<file path="src/rtl/uart_msg_tx.sv">
// uart_msg_tx: frames msg_len bytes from an internal buffer onto a UART line, optionally repeating
// the message with an idle gap. Define UART_MSG_PARITY_EN to add an even-parity bit to every frame.
module uart_msg_tx #(
  parameter int CLK_HZ     = 100000000,
  parameter int BAUD       = 9600,
  parameter int MAX_LEN    = 16,
  parameter int STOP_BITS  = 1,
  parameter int GAP_CYCLES = 10416,
  localparam int LW        = $clog2(MAX_LEN + 1),
  localparam int AW        = (MAX_LEN > 1) ? $clog2(MAX_LEN) : 1
) (
  input  logic          clk,
  input  logic          rst_n,
  input  logic          wr_en,
  input  logic [AW-1:0] wr_addr,
  input  logic [7:0]    wr_data,
  input  logic [LW-1:0] msg_len,
  input  logic          start,
  input  logic          repeat_en,
  input  logic          stop_req,
  output logic          dout,
  output logic          busy,
  output logic          done,
  output logic [LW-1:0] byte_idx
);

  localparam int BAUD_DIV = CLK_HZ / BAUD;
  localparam int TMAX     = (BAUD_DIV > GAP_CYCLES) ? BAUD_DIV : GAP_CYCLES;
  localparam int TW       = $clog2(TMAX + 1);

  typedef enum logic [2:0] {IDLE, START, DATA, PARITY, STOP, GAP} state_t;

  state_t        state_reg, state_next;
  logic [TW-1:0] timer_reg, timer_next;
  logic [2:0]    bit_cnt_reg, bit_cnt_next;
  logic          stop_cnt_reg, stop_cnt_next;
  logic [7:0]    shift_reg, shift_next;
  logic [LW-1:0] idx_reg, idx_next;
  logic [LW-1:0] len_reg, len_next;
  logic          abort_reg, abort_next;
  logic          done_reg, done_next;
  logic [7:0]    buf_reg [MAX_LEN];
  logic          load_byte, bit_end, gap_end, last_stop;
  logic [7:0]    rd_byte;
`ifdef UART_MSG_PARITY_EN
  logic          par_reg, par_next;
`endif

  assign busy     = (state_reg != IDLE);
  assign done     = done_reg;
  assign byte_idx = idx_reg;

  assign bit_end   = (timer_reg == TW'(BAUD_DIV - 1));
  assign gap_end   = (timer_reg == TW'(GAP_CYCLES - 1));
  assign last_stop = (stop_cnt_reg == 1'(STOP_BITS - 1));
  assign rd_byte   = buf_reg[idx_next[AW-1:0]];

  // Buffer is register-based so reset can preload the ASCII digit pattern.
  always_ff @(posedge clk or negedge rst_n) begin
    if (!rst_n) begin
      for (int i = 0; i < MAX_LEN; i++) buf_reg[i] <= 8'(48 + (i % 10));
    end else if (wr_en && !busy && (int'(wr_addr) < MAX_LEN)) begin
      buf_reg[wr_addr] <= wr_data;
    end
  end

  always_comb begin
    state_next    = state_reg;
    timer_next    = timer_reg + TW'(1);
    bit_cnt_next  = bit_cnt_reg;
    stop_cnt_next = stop_cnt_reg;
    shift_next    = shift_reg;
    idx_next      = idx_reg;
    len_next      = len_reg;
    abort_next    = abort_reg;
    done_next     = 1'b0;
    load_byte     = 1'b0;

    // An abort during a frame is remembered so the frame still completes cleanly.
    if (stop_req && (state_reg inside {START, DATA, PARITY, STOP})) abort_next = 1'b1;

    case (state_reg)
      IDLE: begin
        timer_next = '0;
        abort_next = 1'b0;
        idx_next   = '0;
        if (start && !stop_req) begin
          if (msg_len == '0) begin
            done_next = 1'b1;
          end else begin
            state_next = START;
            len_next   = (msg_len > LW'(MAX_LEN)) ? LW'(MAX_LEN) : msg_len;
            load_byte  = 1'b1;
          end
        end
      end
      START: begin
        if (bit_end) begin
          state_next   = DATA;
          timer_next   = '0;
          bit_cnt_next = '0;
        end
      end
      DATA: begin
        if (bit_end) begin
          timer_next   = '0;
          shift_next   = {1'b0, shift_reg[7:1]};
          bit_cnt_next = bit_cnt_reg + 3'd1;
          if (bit_cnt_reg == 3'd7) begin
`ifdef UART_MSG_PARITY_EN
            state_next    = PARITY;
`else
            state_next    = STOP;
`endif
            stop_cnt_next = 1'b0;
          end
        end
      end
      PARITY: begin
        if (bit_end) begin
          state_next    = STOP;
          timer_next    = '0;
          stop_cnt_next = 1'b0;
        end
      end
      STOP: begin
        if (bit_end) begin
          timer_next = '0;
          if (!last_stop) begin
            stop_cnt_next = 1'b1;
          end else if (abort_reg || stop_req) begin
            state_next = IDLE;
            idx_next   = '0;
          end else if (idx_reg == len_reg - LW'(1)) begin
            done_next  = 1'b1;
            idx_next   = '0;
            state_next = repeat_en ? GAP : IDLE;
          end else begin
            idx_next   = idx_reg + LW'(1);
            state_next = START;
            load_byte  = 1'b1;
          end
        end
      end
      GAP: begin
        if (stop_req) begin
          state_next = IDLE;
          timer_next = '0;
        end else if (gap_end) begin
          state_next = START;
          timer_next = '0;
          idx_next   = '0;
          load_byte  = 1'b1;
        end
      end
      default: begin
        state_next = IDLE;
        timer_next = '0;
      end
    endcase

    if (load_byte) shift_next = rd_byte;
  end

`ifdef UART_MSG_PARITY_EN
  always_comb begin
    par_next = par_reg;
    if (load_byte) par_next = ^rd_byte;
  end
`endif

  always_ff @(posedge clk or negedge rst_n) begin
    if (!rst_n) begin
      state_reg    <= IDLE;
      timer_reg    <= '0;
      bit_cnt_reg  <= '0;
      stop_cnt_reg <= 1'b0;
      shift_reg    <= '0;
      idx_reg      <= '0;
      len_reg      <= '0;
      abort_reg    <= 1'b0;
      done_reg     <= 1'b0;
`ifdef UART_MSG_PARITY_EN
      par_reg      <= 1'b0;
`endif
    end else begin
      state_reg    <= state_next;
      timer_reg    <= timer_next;
      bit_cnt_reg  <= bit_cnt_next;
      stop_cnt_reg <= stop_cnt_next;
      shift_reg    <= shift_next;
      idx_reg      <= idx_next;
      len_reg      <= len_next;
      abort_reg    <= abort_next;
      done_reg     <= done_next;
`ifdef UART_MSG_PARITY_EN
      par_reg      <= par_next;
`endif
    end
  end

  // Line decode straight from state so an asynchronous reset raises dout immediately.
  always_comb begin
    dout = 1'b1;
    case (state_reg)
      START:   dout = 1'b0;
      DATA:    dout = shift_reg[0];
`ifdef UART_MSG_PARITY_EN
      PARITY:  dout = par_reg;
`endif
      default: dout = 1'b1;
    endcase
  end

endmodule

</file>
<file path="config.mk">
export PLATFORM = ihp-sg13g2
export DESIGN_NAME = uart_msg_tx
export DESIGN_NICKNAME = d
export VERILOG_FILES = /design/src/rtl/uart_msg_tx.sv
export SDC_FILE = /design/constraint.sdc
export NUM_CORES = 1
export LEC_CHECK = 0
export BUFFER_PORTS_ARGS = -buffer_cell sg13g2_buf_4
export CAP_MARGIN = 20
export CORE_MARGIN = 20
export CORE_UTILIZATION = 40
export CTS_CLUSTER_SIZE = 7
export DETAILED_ROUTE_END_ITERATION = 10
export HOLD_SLACK_MARGIN = 0.05
export PLACE_DENSITY = 0.59
export SYNTH_ARGS = -nofsm -noshare
export SYNTH_HDL_FRONTEND = slang
export SYNTH_SLANG_ARGS = --single-unit
</file>
<file path="constraint.sdc">
create_clock -name clk -period 2.02 [get_ports clk]
set_input_delay 0.404 -clock clk [delete_from_list [all_inputs] [get_ports clk]]
set_output_delay 0.404 -clock clk [all_outputs]
set_load 0.05 [all_outputs]
</file>
# Word level (Yosys, flattened, before mapping)
# Index checks and enable logic that the tools add are counted.
[classes] div=0 n_mux=62 n_reduce_logical=24 addsub=4 bitwise=3 magnitude_cmp=4 multipliers=0 eq_ne=19 n_shift=0
[op_table] cell="bitwise mux 128 bit" count=1
[op_table] cell="two-way mux 8 bit" count=6
[op_table] cell="two-way mux 3 bit" count=15
[op_table] cell="two-way mux 5 bit" count=7
[op_table] cell="binary-select mux 8 bit (select 4 bit)" count=1
[op_table] cell="demux 8 bit (select 4 bit)" count=1
[op_table] cell="two-way mux 14 bit" count=2
[op_table] cell="case mux 14 bit (2 select lines)" count=1
[op_table] cell="two-way mux 1 bit" count=21
[op_table] cell="!= test 2 bit, second input constant" count=9
[op_table] cell="case mux 3 bit (6 select lines)" count=1
[op_table] cell="case mux 5 bit (3 select lines)" count=1
[op_table] cell="adder 14 x 1 -> 14 bit, second input constant" count=1
[op_table] cell="== test 14 bit, second input constant" count=1
[op_table] cell="greater-or-equal comparator 5 bit, second input constant" count=2
[op_table] cell="NOT 4 -> 5 bit" count=2
[op_table] cell="AND reduction 5 bit" count=2
[op_table] cell="== test 3 bit, second input constant" count=3
[op_table] cell="AND reduction 9 bit" count=1
[op_table] cell="nonzero test 3 bit" count=3
[op_table] cell="nonzero test 2 bit" count=4
[op_table] cell="== test 3 x 2 -> 1 bit, second input constant" count=2
[op_table] cell="case mux 1 bit (3 select lines)" count=2
[op_table] cell="case mux 3 bit (2 select lines)" count=1
[op_table] cell="20 further kinds" count=26
[totals] mem_bits_rw=0 reg_bits=169 latch_bits=0 inputBits=23 n_memories=0 mem_bits_ro=0

# Depth between registers and ports, before layout
# Gate-level depths: netlist of the first run.
[logic_depth] depth_word=12 mapped_depth=15

# Worst setup path before layout of the first run
# No wires, ideal clock.
[synth_path] path_type="register to register" start="register idx_reg[0] (netlist: byte_idx[0])" end="register shift_reg[2]" arrival_time_ns=1.797 path_slack_ns=0.101 n_path_buf=6 required_time_ns=1.898 stages_incl_launch_ff=15 path_cell_list="dfrbpq_1 -> buf_2 -> nand3b_1 -> o21ai_1 -> a221oi_1 -> buf_1 -> o21ai_1 -> buf_4 -> and2_1 -> buf_8 -> buf_16 -> buf_16 -> mux4_1 -> a221oi_1 -> nand3b_1"
[synth_via] elab_chain_len=11
[synth_lines] element="start: declaration" line_no="38" rtl="logic [LW-1:0] idx_reg, idx_next;"
[synth_lines] element="start signal: assignment" line_no="192" rtl="idx_reg <= idx_next;"
[synth_lines] element="adder 5 x 1 -> 5 bit or == test 5 bit (tied branches)" line_no="139, 134"
[synth_lines] element="two-way mux 5 bit" line_no="134" rtl="end else if (idx_reg == len_reg - LW'(1)) begin"
[synth_lines] element="two-way mux 5 bit" line_no="131" rtl="end else if (abort_reg || stop_req) begin"
[synth_lines] element="two-way mux 5 bit" line_no="129" rtl="if (!last_stop) begin"
[synth_lines] element="two-way mux 5 bit" line_no="127" rtl="if (bit_end) begin"
[synth_lines] element="case mux 5 bit (3 select lines)" line_no="82" rtl="case (state_reg)"
[synth_lines] element="NOT 4 -> 5 bit (not written as such)" line_no="56" rtl="assign rd_byte = buf_reg[idx_next[AW-1:0]];"
[synth_lines] element="binary-select mux 8 bit (select 4 bit)" line_no="56"
[synth_lines] element="two-way mux 8 bit (not written as such) (2 in series)" line_no="56"
[synth_lines] element="two-way mux 8 bit" line_no="162" rtl="if (load_byte) shift_next = rd_byte;"
[synth_lines] element="end signal: assignment" line_no="191" rtl="shift_reg <= shift_next;"
[synth_lines] element="end: declaration" line_no="37" rtl="logic [7:0] shift_reg, shift_next;"
# Several ways; a longest one is shown, not always the timed one. The select of a mux whose other input is x is not followed.
# A chain may end at the register's enable or synchronous reset.

# Worst setup path in the final report of the first run
[layout_path] start="register len_reg[4]" end="register shift_reg[1]"
[layout_via] elab_chain_len=12
[layout_lines] element="start: declaration" line_no="39" rtl="logic [LW-1:0] len_reg, len_next;"
[layout_lines] element="start signal: assignment" line_no="193" rtl="len_reg <= len_next;"
[layout_lines] element="subtractor 5 x 1 -> 5 bit (*)" line_no="134"
[layout_lines] element="== test 5 bit (*)" line_no="134"
[layout_lines] element="two-way mux 5 bit" line_no="134"
[layout_lines] element="two-way mux 5 bit" line_no="131"
[layout_lines] element="two-way mux 5 bit" line_no="129"
[layout_lines] element="two-way mux 5 bit" line_no="127"
[layout_lines] element="case mux 5 bit (3 select lines)" line_no="82"
[layout_lines] element="NOT 4 -> 5 bit (not written as such)" line_no="56"
[layout_lines] element="binary-select mux 8 bit (select 4 bit)" line_no="56"
[layout_lines] element="two-way mux 8 bit (not written as such) (2 in series)" line_no="56"
[layout_lines] element="two-way mux 8 bit" line_no="162"
# Every way passes the cells marked *; elsewhere a longest branch is shown, timed or not. The select of a mux whose other input is x is not followed.

==> results.cfg, run 1 <==
[status]
status = finished, violations left
violations = max-fanout violations

[route]
vias = 6354
drt_iter0_drc = 307
wl_per_cell_um = 30.9
drc = 0
drtAntennaViolNets = 0
drt_wl_total_mm = 29.9
dr.pass1.iters = 4
avgViaCountPerCell = 6.55

[cts]
cts_buffer_depth = 3
cts.sinks = 168
cts_tree = built
ctsHoldBuffers = 0
clk_pin_slew_worst_paths_ns = 0.03
root_buffer = buf_8
clock_latency_ns = 0.37
cts_made_buffers = 49
htreeDepth = 5

[die]
die_h_um = 237
core_area_um2 = 37900
row_count = 51
die_w_um = 237
tapCellCount = 0
ios = 31
start_util = 0.411
die_area_um2 = 56400

[sta]
fmax_mhz = 535
drv_fanout = 1
worst_pin_slew_ns = 0.372
worst_slack_ns = 0.151
fin_skew_ns = 0.00581
post-route-min-period_ns = 1.87
final-hold-violation-count = 0
setup_viol = 0
rsz0062_at_grt = true
fin_crit_sh = 0.925
slew_viol_final = 0
relSlewSlack = 0.852

[yosys]
syn_area_per_cell_um2 = 19.1
synth_ff_type = dfrbpq_1
ys_warn_count = 1
synth-xor-area-share = 0.0168
netlist_area_um2 = 15600
synth_comb_area_leader = multiplexers
synth_cell_type_count = 39
yosys.area_share.simple = 0.139
synth_cells = 816
synth-compound-area-share = 0.107
ys_ff_latch = 168
yosysSeqAreaShare = 0.528
synth_nets = 839
synth.area.mux_share = 0.141

[placement]
post-place-cells = 900
gp_congestion = 0.483
dp_hpwl_mm = 22.5
io_buffers = 30
dp_slack_ns = -0.0359
placed_area_um2 = 16300

[grt]
antenna_found_initial = 0
track_usage = 0.0720
grt_max_degree = 17
overflow = 0
grt_pass1_wl_mm = 46.4
grt_pass1_vias = 6644

[finish]
num-fill-cells = 2181
final_util = 0.477
antenna_cells = 0
stdcell_area_um2 = 18100
largest_reg_flops = 128
drive_above_1_share = 0.156
fin_cells = 970
area_growth_pct = 16.0
nets = 987

[critical_path]
cpLargestDelayFamily = simple AND/OR/NAND/NOR gates
worst_path_max_delay_cell = a221oi_1
crit_buf_inv = 4
worstPathMaxFanout = 8
worst-setup-path-type = flop to flop
worstPathRequired_ns = 2.27
startpoint_type = flop
worst_path_most_repeated_cell = buf_2
crit_arrival_ns = 2.12
setup.worst_path.end_class = flop
critPathMaxStageDelay_ns = 0.20
cp_cell_sequence = xor2_1 > buf_2 > and4_1 > nor4_2 > buf_2 > o21ai_1 > and2_2 > buf_8 > buf_4 > mux2_1 > a221oi_1 > nand3b_1

[power]
power_mw = 12.3
p_leak_nw = 1360
vdd_ir_drop_max_v = 0.0188
pwr_density_cell_nw_per_um2 = 678

[flow_run]
drv_cap = 0

[min_path]
hold_class = input pin to flop
-- synthesized netlist by cell type (4+ instances only) --
library cell / n / area, um^2
a21o_1: 12 / 152
a21oi_1: 19 / 172
a221oi_1: 14 / 203
a22oi_1: 13 / 141
and2_1: 10 / 90.7
and3_1: 7 / 88.9
and4_1: 4 / 58.1
buf_1: 52 / 377
buf_2: 10 / 90.7
buf_4: 10 / 145
buf_8: 5 / 118
dfrbpq_1: 168 / 8230
inv_1: 28 / 152
mux2_1: 102 / 1850
mux4_1: 9 / 343
nand2_1: 71 / 515
nand2b_1: 6 / 54.4
nand3_1: 16 / 145
nand3b_1: 6 / 76.2
nand4_1: 9 / 98.0
nor2_1: 52 / 377
nor2b_1: 11 / 99.8
nor3_1: 10 / 90.7
nor3_2: 5 / 81.6
nor4_1: 8 / 87.1
o21ai_1: 109 / 989
or2_1: 11 / 99.8
or3_1: 6 / 76.2
xnor2_1: 8 / 116
xor2_1: 10 / 145
-- metal layers --
layer / wire (um) / GRT usage
Metal2: 15000 / 0.167
Metal3: 14300 / 0.125
Metal4: 597 / 0
Metal5: 0 / 0
-- report_power, final --
part	switching [mW]	internal (mW)
sequential	0.532	6.44
clock	1.09	2.36
combinational	0.858	0.985
total	2.48	9.79
-- metrics by stage --
stage	setup TNS [ns]	hold slack (ns)
after global routing	0	0.174
after floorplan	0	0.262
after CTS	0	0.182
after global placement	-0.0184	0.271
final	0	0.211
after detailed placement	-0.0617	0.275
-- layout by cell type, fill, tap and decap left out, drive strengths merged, types with 12 or more instances in the layout --
cell type / n
o21ai: 109
nor2: 55
dfrbpq: 168
a22oi: 13
buf: 226
nor3: 15
a21oi: 20
a221oi: 14
inv: 39
mux2: 102
a21o: 12
nand2: 71
nand3: 16
-- cell families (layout without fill, tap and decap cells) --
group,Yosys count,after routing
buffers and inverters,111,265
XOR/XNOR,18,18
flip-flops,168,168
multiplexers,111,111
AO/OA/AOI/OAI,168,168
AND/OR/NAND/NOR,240,240
-- worst paths after layout --
check                           slack (ns)  cells after the start          from            to
max in group asynchronous             1.19                      4         rst_n   buf_reg[25]
worst min register to register        0.28                      1  timer_reg[0]  timer_reg[0]
worst max-delay path                  0.15                     12    len_reg[4]  shift_reg[1]
min in group asynchronous             0.27                      1         rst_n   buf_reg[29]
worst min-delay path                  0.21                      2    wr_data[4]  buf_reg[124]
worst max register to register        0.15                     12    len_reg[4]  shift_reg[1]
-- worst reg2reg max path, stage delays in order (launching register included) --
cell	delay, ns
dfrbpq_1	0.19
xor2_1	0.11
buf_2	0.11
and4_1	0.16
nor4_2	0.06
buf_2	0.10
o21ai_1	0.13
and2_2	0.17
buf_8	0.10
buf_4	0.12
mux2_1	0.19
a221oi_1	0.20
nand3b_1	0.11
-- what timing repair did --
| action | CTS | global route |
|---|---|---|
| resized for setup | 0 | 24 |
| endpoints found under the setup margin | 0 | 8 |
| setup buffers | 0 | 13 |
-- cell type report --
class	count	area [um^2]	area share
clock inverter	8	43.5	0.00241
multi-input combinational	537	6340	0.350
sequential	168	8240	0.456
clock buffer	49	1500	0.0831
timing repair buffer	177	1760	0.0972
inverter	31	205	0.0113
Note: power is estimated with default switching activity, not from simulation.
==> run 2, diff against run 1 <==
--- a/config.mk
+++ b/config.mk
@@ -12,7 +12,7 @@
 export CTS_CLUSTER_SIZE = 7
 export DETAILED_ROUTE_END_ITERATION = 10
 export HOLD_SLACK_MARGIN = 0.05
-export PLACE_DENSITY = 0.59
+export PLACE_DENSITY = 0.61
 export SYNTH_ARGS = -nofsm -noshare
 export SYNTH_HDL_FRONTEND = slang
 export SYNTH_SLANG_ARGS = --single-unit
==> constraint.sdc (replaced) <==
create_clock -name clk -period 1.6 [get_ports clk]
set_input_delay 0.32 -clock clk [delete_from_list [all_inputs] [get_ports clk]]
set_output_delay 0.32 -clock clk [all_outputs]
set_load 0.05 [all_outputs]
==> run 2 against run 1 <==
Net effect: the run ends with max-fanout violations, negative setup slack unresolved; non-clock buffer count is 86 higher; register-to-register slack worse by 0.37 ns; combinational power is 41% higher; via count is 4.8% higher; critical path type unchanged.
==> results.cfg, run 2 (synthesized netlist as in run 1, its figures left out) <==
[status]
status = finished, violations left
violations = max-fanout violations, negative setup slack

[sta]
relSlewSlack = 0.896
fin_skew_ns = 0.0108
fmax_mhz = 550
drv_fanout = 1
post-route-min-period_ns = 1.82
setup_viol = 9
rsz0062_at_grt = true
worst_slack_ns = -0.219
slew_viol_final = 0
fin_crit_sh = 1.14
holdWs_ns = 0.116
final-hold-violation-count = 0
worst_pin_slew_ns = 0.261

[placement]
gp_congestion = 0.479
dp_slack_ns = -0.318
io_buffers = 30
placed_area_um2 = 17100
dp_hpwl_mm = 22.9

[cts]
cts_buffer_depth = 3
ctsHoldBuffers = 0
cts_tree = built
root_buffer = buf_8
clock_latency_ns = 0.37
cts.sinks = 168
cts_made_buffers = 49
clk_pin_slew_worst_paths_ns = 0.03
htreeDepth = 5

[grt]
grt_pass1_wl_mm = 47.6
grt_pass1_vias = 6956
antenna_found_initial = 0
overflow = 0
track_usage = 0.0740
grt_max_degree = 17

[die]
start_util = 0.411
tapCellCount = 0
die_area_um2 = 56400
die_w_um = 237
core_area_um2 = 37900
die_h_um = 237
row_count = 51
ios = 31

[min_path]
hp-start = wr_data[0]
hold_end = buf_reg[16]
hold_class = input pin to flop
hold_depth = 2

[critical_path]
reg2reg_slack_ns = -0.22
crit_arrival_ns = 2.06
reg2reg_to = shift_reg[2]
worstPathMaxFanout = 3
worstPathRequired_ns = 1.85
setup.worst_path.end_class = flop
startpoint_type = flop
r2r_cells = 13
worst-setup-path-type = flop to flop
r2r-start = len_reg[2]

[finish]
num-fill-cells = 2104
stdcell_area_um2 = 19200
drive_above_1_share = 0.198
final_cell_mix = buf_1 (158), dfrbpq_1 (157), o21ai_1 (109)
regArea_um2 = 8250
antenna_cells = 0
final_common_cell = buf_1
multiInputGateArea_um2 = 6420
nets = 1073
largest_reg_flops = 128
area_growth_pct = 23.3

[power]
combPwrFrac = 0.164
seqPwrFrac = 0.556
pwr_density_cell_nw_per_um2 = 821
p_sw_mw = 3.24
p_leak_nw = 1320
clockPowerShare = 0.280
p_sw_frac = 0.206
p_int_mw = 12.5
vdd_ir_drop_max_v = 0.0100

[route]
drt_iter0_drc = 304
drtAntennaViolNets = 0
drt_wl_total_mm = 30.8
avgViaCountPerCell = 6.29
vias = 6658
dr.pass1.iters = 4
drc = 0
wl_per_cell_um = 29.1

[flow_run]
drv_cap = 0
## run 2: area by class of cell
class                      instances  area share
sequential                       168       0.429
multi-input combinational        537       0.334
timing repair buffer             263       0.145
clock buffer                      51      0.0790
inverter                          31      0.0111
clock inverter                     8     0.00227
## run 2: power by group through the flow
stage	clock network (mW)	registers (mW)	logic [mW]
after floorplan	0	8.56	1.84
after global placement	0	8.83	2.38
after detailed placement	0	8.82	2.43
after CTS	4.44	8.78	2.49
after global routing	4.64	8.93	2.87
final	4.42	8.78	2.59
## run 2: repair_timing
item                                    CTS  global route
setup buffers                            18            12
endpoints found under the hold margin     0             0
gates resized for setup                  31            33
endpoints found under the setup margin   13            52
pin swaps                                27            17
cloned                                    0             0
## run 2: worst max path at each step
stage | end | slack, ns | cells past startpoint | start
final | shift_reg[2] | -0.22 | 13 | len_reg[2]
after global routing | shift_reg[6] | -0.34 | 13 | len_reg[2]
after CTS | shift_reg[6] | -0.21 | 13 | timer_reg[2]
after detailed placement | shift_reg[6] | -0.32 | 13 | stop_req
after global placement | shift_reg[2] | -0.30 | 12 | stop_req
after floorplan | shift_reg[2] | -0.16 | 14 | byte_idx[0]
## run 2: critical path, cell delays in order (launching register included)
cell and delay, ns:
dfrbpq_2 0.19, buf_2 0.08, nor3_2 0.13, nor4_2 0.08, nor4_2 0.20, buf_2 0.14
o21ai_1 0.10, buf_4 0.10, nor2_1 0.10, a21oi_2 0.09, buf_2 0.11, o21ai_1 0.19
a221oi_1 0.08, nand3b_1 0.11
## run 2: routing by layer
metal / up-vias / share of wire / routed length [um] / track usage
Metal5: - / 0.00016 / 5 / 0
Metal4: 2 / 0.033 / 1020 / 0
Metal3: 129 / 0.46 / 14300 / 0.126
Metal2: 3061 / 0.50 / 15500 / 0.174
Metal1: 3466 / - / - / -
## run 2: through the flow
stage	setup TNS, ns	util	power (mW)	cells
finish	-1.70	0.507	15.8	1058
global route	-2.95	0.507	16.4	1058
CTS	-1.61	0.501	15.7	1047
detailed placement	-2.35	0.450	11.2	970
global placement	-2.19	0.450	11.2	970
floorplan	-1.02	-	10.4	816
==> run 3, diff against run 2 <==
--- a/config.mk
+++ b/config.mk
@@ -5,6 +5,7 @@
 export SDC_FILE = /design/constraint.sdc
 export NUM_CORES = 1
 export LEC_CHECK = 0
+export ABC_AREA = 1
 export BUFFER_PORTS_ARGS = -buffer_cell sg13g2_buf_4
 export CAP_MARGIN = 20
 export CORE_MARGIN = 20
==> run 3 against run 2 <==
Net effect: the run still ends with max-fanout violations, negative setup slack unresolved; cell count up 22%; routed wire length rose by 6.1%; die area down 1.0%; largest cell class unchanged; largest power group unchanged.
==> results.cfg, run 3 <==
[min_path]
hold_depth = 2
hp-start = wr_data[3]
hold_class = input pin to flop
hold_end = buf_reg[59]

[critical_path]
worst-setup-path-type = flop to flop
reg2reg_to = shift_reg[5]
crit_buf_inv = 3
worstPathRequired_ns = 1.86
worstPathMaxFanout = 8
r2r-start = len_reg[1]
crit_arrival_ns = 2.08
startpoint_type = flop
worstSetupStartpoint = len_reg[1]
reg2reg_slack_ns = -0.22
r2r_cells = 20
critPathMaxStageDelay_ns = 0.20
cp_cell_sequence = nor2_2 > nand2_2 > nor2_1 > nor2b_1 > nor2_1 > nor2_2 > nand2_1 > buf_2 > nand2_2 > nor2_1 > nor2b_2 > buf_8 > buf_2 > a21oi_1 > nand2_1 > nand3_1 > nand3_1 > nand3_1 > nand2_1 > nand2_1
worst_path_max_delay_cell = dfrbpq_2
setup.worst_path.end_class = flop
cpLargestDelayFamily = simple AND/OR/NAND/NOR gates
worst_path_most_repeated_cell = nand2_1

[route]
drt_wl_total_mm = 32.7
wl_per_cell_um = 25.4
vias = 7665
drt_iter0_drc = 226
drtAntennaViolNets = 0
avgViaCountPerCell = 5.95
dr.pass1.iters = 4
drc = 0

[yosys]
syn_area_per_cell_um2 = 15.1
yosys.area_share.simple = 0.290
synthTopCellsByArea = dfrbpq_1 (53%), nand2_1 (12%), nand3_1 (9.5%)
netlist_area_um2 = 15400
synth-xor-area-share = 0.00754
synth_cell_type_count = 27
synth-compound-area-share = 0.100
synth_top_area_frac = 0.534
ys_warn_count = 1
synth_cells = 1023
ys_ff_latch = 168
ys_top_cells_by_count = nand2_1 (248), dfrbpq_1 (168), nand3_1 (161)
synth_ff_type = dfrbpq_1
yosysSeqAreaShare = 0.534
synth.area.mux_share = 0
synth_top_cell_by_area = dfrbpq_1
synth_nets = 1046
synth_comb_area_leader = simple AND/OR/NAND/NOR gates
synth_most_common_cell = nand2_1

[power]
pwr_density_cell_nw_per_um2 = 528
p_int_mw = 8.68
combPwrFrac = 0.018
p_leak_nw = 1270
p_sw_mw = 1.55
vdd_ir_drop_max_v = 0.0165
p_sw_frac = 0.151
seqPwrFrac = 0.552
clockPowerShare = 0.429

[cts]
cts_made_buffers = 49
clk_pin_slew_worst_paths_ns = 0.03
htreeDepth = 5
root_buffer = buf_8
cts_buffer_depth = 3
clock_latency_ns = 0.38
cts_tree = built
cts.sinks = 168

[sta]
relSlewSlack = 0.875
fin_skew_ns = 0.00945
worst_slack_ns = -0.224
worst_pin_slew_ns = 0.314
fmax_mhz = 548
slew_viol_final = 0
fin_crit_sh = 1.14
rsz0062_at_grt = true
drv_fanout = 1
post-route-min-period_ns = 1.82
final-hold-violation-count = 0
setup_viol = 9

[finish]
final_common_cell = nand2_1
antenna_cells = 0
num-fill-cells = 2181
largest_reg_flops = 128
stdcell_area_um2 = 19400
final_cell_mix = nand2_1 (230), buf_1 (165), nand3_1 (161)
drive_above_1_share = 0.161
area_growth_pct = 25.8
nets = 1305

[die]
row_count = 51
die_area_um2 = 55800
ios = 31
tapCellCount = 0
die_h_um = 236
core_area_um2 = 37800
start_util = 0.408
die_w_um = 236

[placement]
placed_area_um2 = 17300
gp_congestion = 0.475
dp_hpwl_mm = 24.6
dp_slack_ns = -0.321
io_buffers = 30

[grt]
antenna_found_initial = 0
grt_pass1_wl_mm = 51.5
track_usage = 0.0793
grt_max_degree = 17
overflow = 0
grt_pass1_vias = 7977

[status]
violations = max-fanout violations, negative setup slack
status = finished, violations left

[flow_run]
drv_cap = 0
[run 3: cell count changes in the layout (fill, tap and decap cells not counted), sizes merged, moves of 12 or more]
cell	change
nand3	+145
inv	+43
mux2	-102
nand2	+182
a221oi	-13
o21ai	+44
nor2	-14
nand2b	+38
a22oi	-12
[run 3: stage by stage]
| step | hold slack, ns | power (mW) | TNS, ns | std cells | util |
|---|---|---|---|---|---|
| floorplan | 0.259 | 5.74 | 0 | 1023 | - |
| global placement | 0.275 | 5.88 | -3.08 | 1207 | 0.459 |
| detailed placement | 0.279 | 5.88 | -4.16 | 1207 | 0.459 |
| CTS | 0.0871 | 10.3 | -1.54 | 1281 | 0.511 |
| global route | 0.0784 | 10.4 | -3.21 | 1288 | 0.513 |
| finish | 0.108 | 10.2 | -1.38 | 1288 | 0.513 |
[run 3: layer usage]
layer	track usage	up-vias	part of all wire	wire [um]
Metal5	0	-	0.00080	26
Metal4	0	4	0.022	720
Metal3	0.134	126	0.46	15200
Metal2	0.189	3509	0.51	16800
Metal1	-	4026	-	-
[run 3: worst max path at each step]
| stage | end | slack, ns | cells after the start |
|---|---|---|---|
| 3_5_place_dp | shift_reg[4] | -0.32 | 17 |
| 6_report | shift_reg[5] | -0.22 | 20 |
| 2_1_floorplan | shift_reg[0] | 0.03 | 17 |
| 5_1_grt | shift_reg[6] | -0.39 | 17 |
| 3_3_place_gp | shift_reg[4] | -0.31 | 17 |
| 4_1_cts | shift_reg[6] | -0.20 | 17 |
[run 3: power by group through the flow]
| stage | Combinational, mW | Sequential (mW) | Clock, mW |
|---|---|---|---|
| 6_report | 0.186 | 5.65 | 4.39 |
| 4_1_cts | 0.188 | 5.65 | 4.43 |
| 2_1_floorplan | 0.0451 | 5.70 | 0 |
| 3_3_place_gp | 0.184 | 5.70 | 0 |
| 3_5_place_dp | 0.185 | 5.70 | 0 |
| 5_1_grt | 0.207 | 5.65 | 4.59 |
[run 3: what timing repair did]
item,CTS,global route
setup endpoints to repair,63,126
resized for setup,43,14
pin swaps,26,22
hold buffers,0,0
setup buffers,18,8
[run 3: cell type report]
type / instances / area, um^2 / area share
Timing Repair Buffer: 269 / 2890 / 0.149
Multi-Input combinational cell: 720 / 6270 / 0.323
Clock inverter: 8 / 43.5 / 0.00225
Clock buffer: 49 / 1500 / 0.0776
Inverter: 74 / 432 / 0.0223
Sequential cell: 168 / 8240 / 0.425
[run 3: logic make-up (layout without fill, tap and decap cells)]
kind of cell	after synthesis	after routing
compound gates	169	169
xor+xnor	8	8
buf+inv	135	400
flops	168	168
simple gates	543	543
[run 3: worst register-to-register path, stage delays in order, from the launching register on]
cell and delay [ns]:
dfrbpq_2 0.20, nor2_2 0.07, nand2_2 0.08, nor2_1 0.07
nor2b_1 0.04, nor2_1 0.09, nor2_2 0.05, nand2_1 0.06
buf_2 0.09, nand2_2 0.08, nor2_1 0.09, nor2b_2 0.05
buf_8 0.09, buf_2 0.13, a21oi_1 0.08, nand2_1 0.06
nand3_1 0.05, nand3_1 0.16, nand3_1 0.08, nand2_1 0.05
nand2_1 0.03
